### src/rtl/uart_pkg.sv
// Shared UART definitions: transmitter state encoding and default widths.
// Kept separate so the receiver can reuse the same types and constants.
package uart_pkg;

    localparam int UART_DATA_WIDTH = 8;
    localparam int UART_DIV_WIDTH  = 16;

    typedef enum logic [2:0] {
        IDLE,
        START,
        DATA,
        PARITY,
        STOP
    } tx_state_e;

endpackage

### src/rtl/uart_tx_if.sv
// FIFO read port between the TX syn_fifo and the transmitter.
// master = the consumer that issues pops, slave = the FIFO providing data.
interface uart_tx_if
    import uart_pkg::*;
#(
    parameter int DATA_WIDTH = UART_DATA_WIDTH
);

    logic [DATA_WIDTH-1:0] fifo_data;
    logic                  fifo_empty;
    logic                  fifo_rd_en;

    modport master (
        input  fifo_data,
        input  fifo_empty,
        output fifo_rd_en
    );

    modport slave (
        output fifo_data,
        output fifo_empty,
        input  fifo_rd_en
    );

endinterface

### src/rtl/uart_baud_cnt.sv
// Bit-cycle counter: flags the last cycle of each bit period of i_div cycles.
// Held at zero while i_clr is high so every frame starts on a fresh bit.
module uart_baud_cnt
    import uart_pkg::*;
#(
    parameter int DIV_WIDTH = UART_DIV_WIDTH
) (
    input  logic                 i_clk,
    input  logic                 i_rst_n,
    input  logic                 i_clr,
    input  logic [DIV_WIDTH-1:0] i_div,
    output logic                 o_bit_end
);

    logic [DIV_WIDTH-1:0] cnt;

    // i_div is expected to be at least 1; the caller clamps a zero divisor.
    assign o_bit_end = !i_clr && (cnt == (i_div - DIV_WIDTH'(1)));

    always_ff @(posedge i_clk or negedge i_rst_n) begin
        if (!i_rst_n) begin
            cnt <= '0;
        end else if (i_clr || o_bit_end) begin
            cnt <= '0;
        end else begin
            cnt <= cnt + DIV_WIDTH'(1);
        end
    end

endmodule

### src/rtl/uart_tx.sv
// UART transmitter: pops bytes from the TX FIFO and serialises them LSB-first
// as start + data + optional parity + 1/2 stop bits at a programmable baud.
module uart_tx
    import uart_pkg::*;
#(
    parameter int DATA_WIDTH = UART_DATA_WIDTH,
    parameter int DIV_WIDTH  = UART_DIV_WIDTH
) (
    input  logic                 i_clk,
    input  logic                 i_rst_n,
    input  logic                 i_tx_en,
    input  logic [DIV_WIDTH-1:0] i_baud_div,
    input  logic                 i_parity_en,
    input  logic                 i_parity_odd,
    input  logic                 i_stop2,
    uart_tx_if.master            fifo,
    output logic                 o_tx,
    output logic                 o_busy,
    output logic                 o_tx_done
);

    localparam int IDX_W = (DATA_WIDTH > 1) ? $clog2(DATA_WIDTH) : 1;
    localparam logic [IDX_W-1:0] LAST_IDX = IDX_W'(DATA_WIDTH - 1);

    function automatic logic [DIV_WIDTH-1:0] eff_div(input logic [DIV_WIDTH-1:0] d);
        return (d == '0) ? DIV_WIDTH'(1) : d;
    endfunction

    tx_state_e             state;
    tx_state_e             state_nxt;
    logic [DATA_WIDTH-1:0] shift_reg;
    logic [IDX_W-1:0]      bit_idx;
    logic                  stop_idx;
    logic [DIV_WIDTH-1:0]  div_q;
    logic                  par_en_q;
    logic                  stop2_q;
    logic                  parity_q;
    logic                  bit_end;
    logic                  last_stop;
    logic                  frame_end;
    logic                  launch;

    uart_baud_cnt #(
        .DIV_WIDTH (DIV_WIDTH)
    ) u_baud_cnt (
        .i_clk     (i_clk),
        .i_rst_n   (i_rst_n),
        .i_clr     (state == IDLE),
        .i_div     (div_q),
        .o_bit_end (bit_end)
    );

    assign last_stop = !stop2_q || stop_idx;
    assign frame_end = (state == STOP) && bit_end && last_stop;
    // Gating with i_rst_n keeps the pop strobe quiet while reset is held.
    assign launch    = i_rst_n && i_tx_en && !fifo.fifo_empty &&
                       ((state == IDLE) || frame_end);

    always_ff @(posedge i_clk or negedge i_rst_n) begin
        if (!i_rst_n) begin
            state <= IDLE;
        end else begin
            state <= state_nxt;
        end
    end

    always_comb begin
        state_nxt = state;
        case (state)
            IDLE:    if (launch) state_nxt = START;
            START:   if (bit_end) state_nxt = DATA;
            DATA:    if (bit_end && (bit_idx == LAST_IDX))
                         state_nxt = par_en_q ? PARITY : STOP;
            PARITY:  if (bit_end) state_nxt = STOP;
            STOP:    if (frame_end) state_nxt = launch ? START : IDLE;
            default: state_nxt = IDLE;
        endcase
    end

    always_comb begin
        o_tx = 1'b1;
        case (state)
            START:   o_tx = 1'b0;
            DATA:    o_tx = shift_reg[0];
            PARITY:  o_tx = parity_q;
            default: o_tx = 1'b1;
        endcase
        o_busy          = (state != IDLE);
        o_tx_done       = frame_end;
        fifo.fifo_rd_en = launch;
    end

    // Frame configuration is captured at the pop so mid-frame changes only
    // take effect on the next character.
    always_ff @(posedge i_clk or negedge i_rst_n) begin
        if (!i_rst_n) begin
            shift_reg <= '0;
            bit_idx   <= '0;
            stop_idx  <= 1'b0;
            div_q     <= '0;
            par_en_q  <= 1'b0;
            stop2_q   <= 1'b0;
            parity_q  <= 1'b0;
        end else if (launch) begin
            shift_reg <= fifo.fifo_data;
            bit_idx   <= '0;
            stop_idx  <= 1'b0;
            div_q     <= eff_div(i_baud_div);
            par_en_q  <= i_parity_en;
            stop2_q   <= i_stop2;
            parity_q  <= (^fifo.fifo_data) ^ i_parity_odd;
        end else if (bit_end) begin
            if (state == DATA) begin
                shift_reg <= shift_reg >> 1;
                bit_idx   <= bit_idx + IDX_W'(1);
            end
            if (state == STOP) begin
                stop_idx <= 1'b1;
            end
        end
    end

endmodule

### src/flat_wrapper.sv
// flat-port wrapper written by rule: the top's interface ports become plain ports
module uart_tx_flat import uart_pkg::*;
#(
    parameter int DATA_WIDTH = UART_DATA_WIDTH,
    parameter int DIV_WIDTH  = UART_DIV_WIDTH
)
  (i_clk, i_rst_n, i_tx_en, i_baud_div, i_parity_en, i_parity_odd, i_stop2, o_tx, o_busy, o_tx_done, fifo_fifo_data, fifo_fifo_empty, fifo_fifo_rd_en);
  uart_tx_if #(.DATA_WIDTH(DATA_WIDTH)) fifo_i ();
  input  logic i_clk;
  input  logic i_rst_n;
  input  logic i_tx_en;
  input  logic [DIV_WIDTH-1:0] i_baud_div;
  input  logic i_parity_en;
  input  logic i_parity_odd;
  input  logic i_stop2;
  output logic o_tx;
  output logic o_busy;
  output logic o_tx_done;
  input wire logic [$bits(fifo_i.fifo_data)-1:0] fifo_fifo_data;
  input wire logic [$bits(fifo_i.fifo_empty)-1:0] fifo_fifo_empty;
  output wire logic [$bits(fifo_i.fifo_rd_en)-1:0] fifo_fifo_rd_en;
  assign fifo_i.fifo_data = fifo_fifo_data;
  assign fifo_i.fifo_empty = fifo_fifo_empty;
  assign fifo_fifo_rd_en = fifo_i.fifo_rd_en;
  uart_tx #(.DATA_WIDTH(DATA_WIDTH), .DIV_WIDTH(DIV_WIDTH)) u_core (.i_clk(i_clk), .i_rst_n(i_rst_n), .i_tx_en(i_tx_en), .i_baud_div(i_baud_div), .i_parity_en(i_parity_en), .i_parity_odd(i_parity_odd), .i_stop2(i_stop2), .fifo(fifo_i), .o_tx(o_tx), .o_busy(o_busy), .o_tx_done(o_tx_done));
endmodule
### config.mk
export PLATFORM = asap7
export DESIGN_NAME = uart_tx_flat
export DESIGN_NICKNAME = d
export VERILOG_FILES = /design/src/rtl/uart_pkg.sv /design/src/rtl/uart_tx_if.sv /design/src/rtl/uart_baud_cnt.sv /design/src/rtl/uart_tx.sv /design/src/flat_wrapper.sv
export SDC_FILE = /design/constraint.sdc
export NUM_CORES = 1
export LEC_CHECK = 0
export ABC_AREA = 1
export BUFFER_PORTS_ARGS = -buffer_cell BUFx2_ASAP7_75t_R
export CORE_UTILIZATION = 35
export CORNER = WC
export DETAILED_ROUTE_END_ITERATION = 12
export GPL_TIMING_DRIVEN = 0
export MAX_ROUTING_LAYER = M5
export PLACE_DENSITY_LB_ADDON = 0.3
export SLEW_MARGIN = 20
export SYNTH_ARGS = -nofsm -noshare
export SYNTH_HDL_FRONTEND = slang
export SYNTH_SLANG_ARGS = --single-unit
### constraint.sdc
# times in ps, capacitances in fF
create_clock -name i_clk -period 780 [get_ports i_clk]
set_clock_uncertainty 15 [all_clocks]
set_input_delay 156 -clock i_clk [delete_from_list [all_inputs] [get_ports i_clk]]
set_output_delay 156 -clock i_clk [all_outputs]
set_load 10 [all_outputs]
* Yosys cells after proc, flatten, opt, wreduce, memory -nomap -nowiden *
Index checks and enable logic that the tools add are counted.

operators by class
  $add $sub $neg = 3
  eq/ne operators = 11
  multiplexer cells = 20
  bitwise operators = 1
  reductions and logical operators = 23

operators with widths
  operator               count
  $mux 16                2
  $mux 3                 9
  $mux 8                 3
  $add 16x1->16 const B  1
  $eq 16x16->1           1
  $logic_not 16->1       1
  $sub 16x1->16 const B  1
  $pmux 3 s5             1
  $ne 2x1->1 const B     5
  $reduce_xor 8->1       1
  $logic_and 1x1->1      7
  $eq 3x2->1 const B     2
  $eq 3x3->1 const B     2
  $reduce_bool 2->1      3
  $reduce_and 5->1       1
  $mux 1                 4
  $reduce_and 2->1       2
  $add 3x1->3 const B    1
  $eq 3x1->1 const B     1
  $logic_not 1->1        3
  $logic_not 3->1        1
  $logic_or 1x1->1       3
  $pmux 1 s3             1
  $reduce_bool 3->1      1
  $xor 1x1->1            1

word-level totals
  bits in registers = 50
  input port bits = 31
  output and inout bits = 4
  logic and storage cells = 67

* Logic depth before layout (Yosys ltp) *
Gate-level depths: netlist (run 1).

  depth in word-level cells = 10
  depth in mapped cells = 18
  gate-level depth less buffers = 16

* Hierarchy *
From an unflattened synthesis (run 1), not the netlist that was laid out.

unflattened totals
  cell total of the unflattened synthesis = 401
  area, all modules = 53.319 um2

by module, submodules not included
  module         instances  cells each  area an instance (um2)
  uart_tx        1          229         29.597
  uart_baud_cnt  1          172         23.722

* Worst setup path before layout (run 1) *
OpenSTA, ideal clock, no wires.

  kind = reg2out
  from = register u_core.div_q[0]
  to = output port fifo_fifo_rd_en
  arrival = 605.7 ps
  setup slack = 3.3 ps
  stages on the path, launching flop included = 15
  buffers on the path = 2
  cell sequence = DFFASRHQNx1 NAND2x2 NOR2x2 NAND3x2 NOR2x1 INVx2 AO21x1 INVx1 AOI21x1 NAND2x1 NOR3x1 NAND2x1 AOI21x1 BUFx6f BUFx6f

between the ends
  longest elaborated chain between the ends = 7

ends and longest elaborated chain
  what                            RTL line             RTL
  start: declaration              uart_tx.sv:34        logic [DIV_WIDTH-1:0] div_q;
  start signal: assignment        uart_tx.sv:108       div_q <= eff_div(i_baud_div);
  $sub 16x1->16                   uart_baud_cnt.sv:18  assign o_bit_end = !i_clr && (cnt == (i_div - DIV_WIDTH'(1)));
  $eq 16x16->1                    uart_baud_cnt.sv:18
  $logic_and 1x1->1               uart_baud_cnt.sv:18
  $logic_and 1x1->1 (2 in a row)  uart_tx.sv:54        assign frame_end = (state == STOP) && bit_end && last_stop;
  $logic_or 1x1->1                uart_tx.sv:57        ((state == IDLE) || frame_end);
  $logic_and 1x1->1               uart_tx.sv:56        assign launch = i_rst_n && i_tx_en && !fifo.fifo_empty &&
  end: declaration                flat_wrapper.sv:21   output wire logic [$bits(fifo_i.fifo_rd_en)-1:0] fifo_fifo_rd_en;

No other way between the ends.

* Final worst setup path (run 1) *
  from = register u_core.div_q[10]
  to = output port fifo_fifo_rd_en

The elaborated chain is that of the path after synthesis.

==> results of run 1 <==
-- Yosys cell counts (6+ instances only) --
cell type	n	area, µm²
NAND3x1	17	2.73
XOR2x2	24	3.85
XNOR2x2	9	1.44
NOR2x1	40	3.50
AOI21x1	19	2.22
OAI21x1	42	4.90
OR3x1	7	0.612
AND2x2	10	0.875
NAND2x1	96	8.40
NOR3x1	9	1.44
BUFx6f	6	0.875
AO21x1	17	1.49
INVx1	75	3.28
AND3x1	26	2.27
DFFASRHQNx1	50	19.0
-- critical path, cell delays in order, from the launching register on --
cell and delay, ps:
DFFASRHQNx1 94, BUFx3 45, NAND2x1 27, NOR2x1 34, NAND3x2 39, BUFx6f 36, NOR3x2 23, XOR2x2 64
AOI21x1 21, NAND2x1 27, NOR3x1 34, NAND2x1 25, AOI21x1 19, BUFx6f 37, BUFx12f 30
-- where the power goes --
group | internal [mW] | leakage (nW) | switching, mW
Sequential | 0.0808 | 109 | 0.0176
Combinational | 0.118 | 600 | 0.155
Clock | 0.0165 | 16.6 | 0.0203
-- layout make-up --
type | count | area (µm²) | share of cell area
Multi-Input combinational cell | 338 | 37.4 | 0.509
Buffer | 11 | 1.25 | 0.0171
Sequential cell | 50 | 19.0 | 0.258
Tap cell | 96 | 2.80 | 0.0381
Tie cell | 50 | 2.19 | 0.0298
Clock buffer | 7 | 0.860 | 0.0117
Clock inverter | 1 | 0.102 | 0.00139
Inverter | 78 | 3.51 | 0.0478
Timing Repair Buffer | 74 | 6.40 | 0.0871
-- worst max path at each step --
stage	start	endpoint	slack, ps	cells after the start
after CTS	u_core.div_q[1]	fifo_fifo_rd_en	-50	15
final	u_core.div_q[10]	fifo_fifo_rd_en	-44	14
after floorplan	u_core.div_q[0]	fifo_fifo_rd_en	3	14
after global placement	u_core.div_q[0]	fifo_fifo_rd_en	-115	15
after global routing	u_core.div_q[1]	fifo_fifo_rd_en	-68	13
after detailed placement	u_core.div_q[0]	fifo_fifo_rd_en	-120	15
-- metrics by stage --
stage,TNS [ps],std cells
CTS,-54.5,699
finish,-64.1,705
floorplan,0,528
detailed placement,-145,660
global route,-318,705
global placement,-137,658
-- layout by cell type (no fill, tap or decap), drive strengths merged --
master and n:
NAND2 98, BUF 92, INV 79, DFFASRHQN 50
TIEHI 50, NOR2 44, OAI21 42, AND3 26
XOR2 24, AOI21 19, NAND3 19, AO21 17
AND2 10, NOR3 10, XNOR2 9, OR3 7
OA21 3, AOI211 2, OR2 2, AND4 2
AOI22 1, AO221 1, AND5 1, OR4 1
-- layer usage --
layer,share of wire,vias to the layer above,wire length (µm),GRT usage
M3,0.49,157,590,0.130
M7,0,-,0,-
M1,-,1711,-,-
M4,0.054,26,65,0.0104
M5,0.025,0,30,0.0192
M2,0.43,2331,508,0.161
M6,0,0,0,-
-- cell families (layout without fill, tap and decap cells) --
group / count (synthesis) / count (layout) / synth area share
AO/OA/AOI/OAI: 85 / 85 / 0.157
XOR/XNOR: 33 / 33 / 0.0869
buffers and inverters: 90 / 171 / 0.0798
flip-flops: 50 / 50 / 0.311
other: 1 / 50 / 0.000719
AND/OR/NAND/NOR: 220 / 220 / 0.364
-- what timing repair did --
| item | in CTS | in global routing |
|---|---|---|
| resized for setup | 25 | 3 |
| setup endpoints to repair | 2 | 18 |
| setup buffers | 32 | 6 |
| pin swaps | 17 | 13 |
==> run summary, run 1 <==
Status = finished, violations left
Failing checks = negative setup slack
Drt wl/cell = 1.69 µm
Pwr dens = 5560 nW/µm²
Max IR drop VDD = 0.00133 V
R2R Setup Slk = 17 ps
Total congestion overflow = 0
Via count = 4225
Chip width = 15.2 µm
GRT Resource Usage Total = 0.0858
Die Y = 15.2 µm
Leak Pwr = 726 nW
WS Path Type = reg -> out
First-pass GRT wire length = 1.94 mm
Area grow syn2layout = 20.7%
Tcrit/Tclk final = 1.06
DP Area = 68.8 µm²
Total core area = 170 µm²
Share of cells above drive strength 1 = 0.268
Post-Syn Area per Cell = 0.127 µm²
Vias in the first global route = 4018
Hold Vio Cnt, Final = 0
Slew margin rel. = 0.523
Post-detail-place hpwl = 924 µm
Setup crit start kind = flip-flop
Period minus WS final = 824 ps
Max-cap violations = 0
Setup WS pre-CTS = -120 ps
Placer congestion estimate = 0.585
Worst EP arrival = 653 ps
FFs w/ async S/R, synth = 1.00
Drt first pass iters = 2
Layout Utilization = 0.432
Setup ws final = -43.6 ps
Post-DR vias/cell = 5.99
Clock net sink count = 50
Cts hold-fix bufs = 0
Drt drc = 0
CTS tree = done
Yosys warns = 1
Worst-Skew Late Latency = 88 ps
Port-buffer cells = 34
RSZ-0062 raised after global routing = true
Row count = 48
Antenna violation net count after detailed routing = 0
R2R cell count = 19
Main synth FF type = DFFASRHQNx1
Cell count after synthesis = 479
Initial core utilization = 0.358
Io pins = 35
Largest net degree at the start of global routing = 23
#FFs+latches synth = 50
Worst Path Max Fanout = 6
Unique masters post-synth = 33
Clock root cell = BUFx4
Finished Cell Area = 73.5 µm²
CP endpoint kind = output pin
Clk slew on worst S/H paths = 45 ps
Part of the Yosys area used for sequential elements = 0.311
Clock tree buffer depth = 2
Worst Tran Pin Value = 153 ps
Ant. Diodes = 0
DRT iter0 DRCs = 62
Filler cells = 906
Start of the worst register-to-register path = u_core.div_q[10]
Total die area = 231 µm²
Synth Cell Area = 60.9 µm²
Tot Pwr = 0.408 mW
Required time of the critical path = 609 ps
Worst min path class = in -> async
Slew Viols, Final = 0
Endpoints failing setup = 2
H-tree levels = 2
Routed WL = 1.19 mm
Final nets = 639
Total CTS buffers = 5
WHS = 42.8 ps
FMAX = 1210 MHz
Critical R2R Capture = u_core.div_q[1]
(Power assumes the default switching activity.)
==> inputs of run 2 (changes only) <==
Settings changed: CORE_MARGIN from default to 1.2, SKIP_CTS_REPAIR_TIMING from default to 1.
==> run summary, run 2 (synthesis results as in run 1) <==
Endpoints failing setup = 2
Slew Viols, Final = 0
Vias in the first global route = 3849
Post-detail-place hpwl = 939 µm
GR Util M4 = 0.0130
Required time of the critical path = 609 ps
H-tree levels = 2
Setup WS pre-CTS = -117 ps
Gr busiest metal = M2
Worst Tran Pin Value = 149 ps
Drt first pass iters = 2
M2 usage = 0.141
GRT Resource Usage Total = 0.0762
Filler cells = 919
Drt wl/cell = 1.64 µm
Antenna violation net count after detailed routing = 0
Largest net degree at the start of global routing = 24
Chip width = 15.6 µm
Clock net sink count = 50
Total congestion overflow = 0
Setup TNS = -99.4 ps
DRT iter0 DRCs = 74
Finished Cell Area = 73.2 µm²
Leak Pwr = 724 nW
Drt drc = 0
Leading cell type in the layout, fill and taps excluded = NAND2x1
Clk slew on worst S/H paths = 43 ps
Total die area = 243 µm²
Io pins = 35
Slew margin rel. = 0.535
Setup ws final = -76.8 ps
Port-buffer cells = 34
Area grow syn2layout = 20.3%
Max IR drop VDD = 0.00148 V
Failing checks = negative setup slack
Tcrit/Tclk final = 1.10
First-pass GRT wire length = 1.84 mm
DP Area = 68.8 µm²
Worst Path Max Fanout = 11
Commonest non-fill, non-tap cells in the layout = 94 x NAND2x1, 73 x INVx1, 70 x BUFx2
Worst EP arrival = 686 ps
Worst min path class = in -> async
WS Path Type = reg -> out
Via count = 4239
Die Y = 15.6 µm
Period minus WS final = 857 ps
Total area of sequential cells = 19.0 µm²
CP endpoint kind = output pin
Share of cells above drive strength 1 = 0.267
Post-DR vias/cell = 6.00
Max-cap violations = 0
Ant. Diodes = 0
Total CTS buffers = 5
Worst-Skew Late Latency = 88 ps
Grt M3 use = 0.115
FMAX = 1170 MHz
Initial core utilization = 0.358
Status = finished, violations left
DP Cell Count = 660
Final Non-Filler Cells = 707
Placer congestion estimate = 0.612
Clock root cell = BUFx4
Pwr dens = 5440 nW/µm²
Routed WL = 1.16 mm
CTS tree = done
Area of the multi-input gates = 37.3 µm²
Hold Vio Cnt, Final = 0
RSZ-0062 raised after global routing = true
Final nets = 642
Clock tree buffer depth = 2
Row count = 48
Setup crit start kind = flip-flop
Total core area = 170 µm²
-- run 2: layout make-up --
type,count,area share
well taps,96,0.0382
repair buffers,77,0.0892
tie cells,50,0.0299
multi-input cells,338,0.510
flip-flops and latches,50,0.259
clock inverters,2,0.00239
plain buffers,11,0.0167
inverters,78,0.0480
clock buffers,5,0.00697
-- run 2: per-layer routing --
layer | up-vias | wire [µm]
M7 | - | 0
M6 | 0 | 0
M5 | 0 | 30
M4 | 24 | 60
M3 | 158 | 572
M2 | 2341 | 500
M1 | 1716 | -
-- run 2: final timing paths --
path,cells after the start,endpoint,from,slack (ps)
worst max-delay path,15,fifo_fifo_rd_en,u_core.div_q[1],-77
worst min-delay path,1,u_core.shift_reg[7],i_rst_n,41
worst max register to register,19,u_core.div_q[6],u_core.div_q[1],28
worst min register to register,1,u_core.div_q[15],u_core.div_q[15],72
max in group asynchronous,3,u_core.u_baud_cnt.cnt[8],i_rst_n,594
min in group i_clk,1,u_core.div_q[15],u_core.div_q[15],72
-- run 2: metrics by stage --
| step | hold slack, ps | utilization | power [mW] |
|---|---|---|---|
| after floorplan | 67.4 | - | 0.321 |
| after global placement | 72.1 | 0.402 | 0.348 |
| after detailed placement | 73.1 | 0.405 | 0.351 |
| after CTS | 38.8 | 0.409 | 0.381 |
| after global routing | 34.5 | 0.431 | 0.417 |
| final | 41.4 | 0.431 | 0.398 |
-- run 2: power breakdown --
group	total [mW]	switching (mW)	internal, mW
clock	0.0299	0.0197	0.0102
sequential	0.101	0.0202	0.0808
combinational	0.267	0.151	0.115
-- run 2: worst max-delay path: stages (launching register included) --
cell and delay [ps]:
DFFASRHQNx1 119, NAND2x2 47, NOR2x2 46, BUFx6f 38, XNOR2x2 40, NOR2x1 17, NOR2x1 21, NAND2x1 24
NOR2x1 22, AND2x2 34, NAND2x1 21, NOR3x1 36, NAND2x1 30, AOI21x1 19, BUFx6f 41, BUFx12f 35
==> inputs of run 3 (changes only) <==
Settings changed: PLACE_DENSITY_LB_ADDON 0.3 to 0.25.
==> run summary, run 3 (synthesis results as in run 1) <==
Period minus WS final = 898 ps
DP Cell Count = 660
Clock tree buffer depth = 2
Io pins = 35
RSZ-0062 raised after global routing = true
DP Area = 68.8 µm²
Power share of the clock group = 0.094
Share of cells above drive strength 1 = 0.255
Clock root cell = BUFx4
Antenna violation net count after detailed routing = 0
Largest net degree at the start of global routing = 22
Tot Pwr = 0.400 mW
Filler cells = 918
Max-cap violations = 0
R2R Setup Slk = 10 ps
Sw Pwr = 0.189 mW
Routed WL = 1.20 mm
Failing checks = negative setup slack
CP max-delay cell = DFFASRHQNx1
Die Y = 15.6 µm
Part of the power in registers = 0.253
Total CTS buffers = 5
Max incr delay on CP = 125 ps
Endpoints failing setup = 2
Drt drc = 0
GRT Resource Usage Total = 0.0790
R2R cell count = 19
Post-DR vias/cell = 6.07
Max IR drop VDD = 0.00149 V
Chip width = 15.6 µm
Final nets = 637
Sw Share = 0.473
Critical R2R Capture = u_core.div_q[7]
Required time of the critical path = 609 ps
Comb pwr share = 0.654
Int Pwr = 0.210 mW
Hold Vio Cnt, Final = 0
Tcrit/Tclk final = 1.15
Total congestion overflow = 0
Worst Tran Pin Value = 152 ps
Slew Viols, Final = 0
Placer congestion estimate = 0.602
Total core area = 170 µm²
CTS tree = done
Setup ws final = -118 ps
Worst Path Max Fanout = 6
WS Path Type = reg -> out
Crit path top cell by count = NAND2x1
H-tree levels = 2
Status = finished, violations left
Initial core utilization = 0.358
Layout Utilization = 0.431
Commonest non-fill, non-tap cells in the layout = 95 x NAND2x1, 75 x INVx1, 64 x BUFx2
Setup crit start kind = flip-flop
Worst EP arrival = 727 ps
CP endpoint kind = output pin
Vias in the first global route = 3964
Cell Chain, Critical Path = NAND2x2 -> BUFx3 -> NOR2x2 -> XOR2x2 -> XOR2x2 -> NAND2x1 -> NOR2x1 -> AND2x2 -> NAND2x1 -> NOR3x1 -> NAND2x1 -> AOI21x1 -> BUFx6f -> BUFx12f -> BUFx12f
Worst-Skew Late Latency = 88 ps
Clk slew on worst S/H paths = 44 ps
Area grow syn2layout = 20.3%
FMAX = 1110 MHz
Via count = 4267
Clock net sink count = 50
Finished Cell Area = 73.2 µm²
First-pass GRT wire length = 1.92 mm
Post-detail-place hpwl = 949 µm
Leading cell type in the layout, fill and taps excluded = NAND2x1
DRT iter0 DRCs = 80
Row count = 48
Start of the worst register-to-register path = u_core.div_q[1]
Total die area = 243 µm²
Port-buffer cells = 34
Slew margin rel. = 0.526
Drt first pass iters = 3
Pwr dens = 5460 nW/µm²
Ant. Diodes = 0
Worst min path class = in -> async
Leak Pwr = 735 nW
Drt wl/cell = 1.71 µm
Final Non-Filler Cells = 703
WHS = 45.6 ps
## run 3: cell type report
class / count / area [µm²] / share of cell area
multi-input combinational: 338 / 37.3 / 0.509
timing repair buffer: 71 / 6.08 / 0.0830
buffer: 12 / 1.49 / 0.0203
sequential: 50 / 19.0 / 0.259
inverter: 78 / 3.48 / 0.0476
tie: 50 / 2.19 / 0.0299
clock buffer: 7 / 0.889 / 0.0121
tap: 96 / 2.80 / 0.0382
clock inverter: 1 / 0.0875 / 0.00119
## run 3: worst max-delay path by stage
| stage | startpoint | endpoint | slack, ps | depth (start not counted) |
|---|---|---|---|---|
| floorplan | u_core.div_q[0] | fifo_fifo_rd_en | 3 | 14 |
| global placement | u_core.div_q[0] | fifo_fifo_rd_en | -117 | 15 |
| detailed placement | u_core.div_q[0] | fifo_fifo_rd_en | -122 | 15 |
| CTS | u_core.div_q[0] | fifo_fifo_rd_en | -230 | 15 |
| global route | u_core.div_q[1] | fifo_fifo_rd_en | -147 | 15 |
| finish | u_core.div_q[1] | fifo_fifo_rd_en | -118 | 15 |
## run 3: routing by layer
| metal | up-vias | wire length, µm | track usage |
|---|---|---|---|
| M3 | 152 | 570 | 0.118 |
| M1 | 1707 | - | - |
| M4 | 26 | 64 | 0.0104 |
| M6 | 0 | 0 | - |
| M2 | 2382 | 532 | 0.148 |
| M5 | 0 | 35 | 0.0190 |
| M7 | - | 0 | - |
## run 3: power by group through the flow
| stage | clock network [mW] | registers [mW] | logic [mW] |
|---|---|---|---|
| floorplan | 0 | 0.101 | 0.220 |
| global placement | 0 | 0.104 | 0.244 |
| detailed placement | 0 | 0.105 | 0.247 |
| CTS | 0.0383 | 0.103 | 0.248 |
| global route | 0.0400 | 0.103 | 0.276 |
| finish | 0.0375 | 0.101 | 0.261 |
## run 3: through the flow
stage / setup slack [ps] / setup TNS, ps
global placement: -117 / -137
floorplan: 3.26 / 0
finish: -118 / -161
global route: -147 / -340
CTS: -230 / -364
detailed placement: -122 / -147
## run 3: critical path: cells and delay by family, from the launching register on
| family | cells | cell delay [ps] |
|---|---|---|
| buffers and inverters | 4 | 131 |
| DFF | 1 | 125 |
| AOI/OAI and AO/OA | 1 | 19 |
| and+or+nand+nor | 8 | 250 |
| xor gates and xnor gates | 2 | 107 |
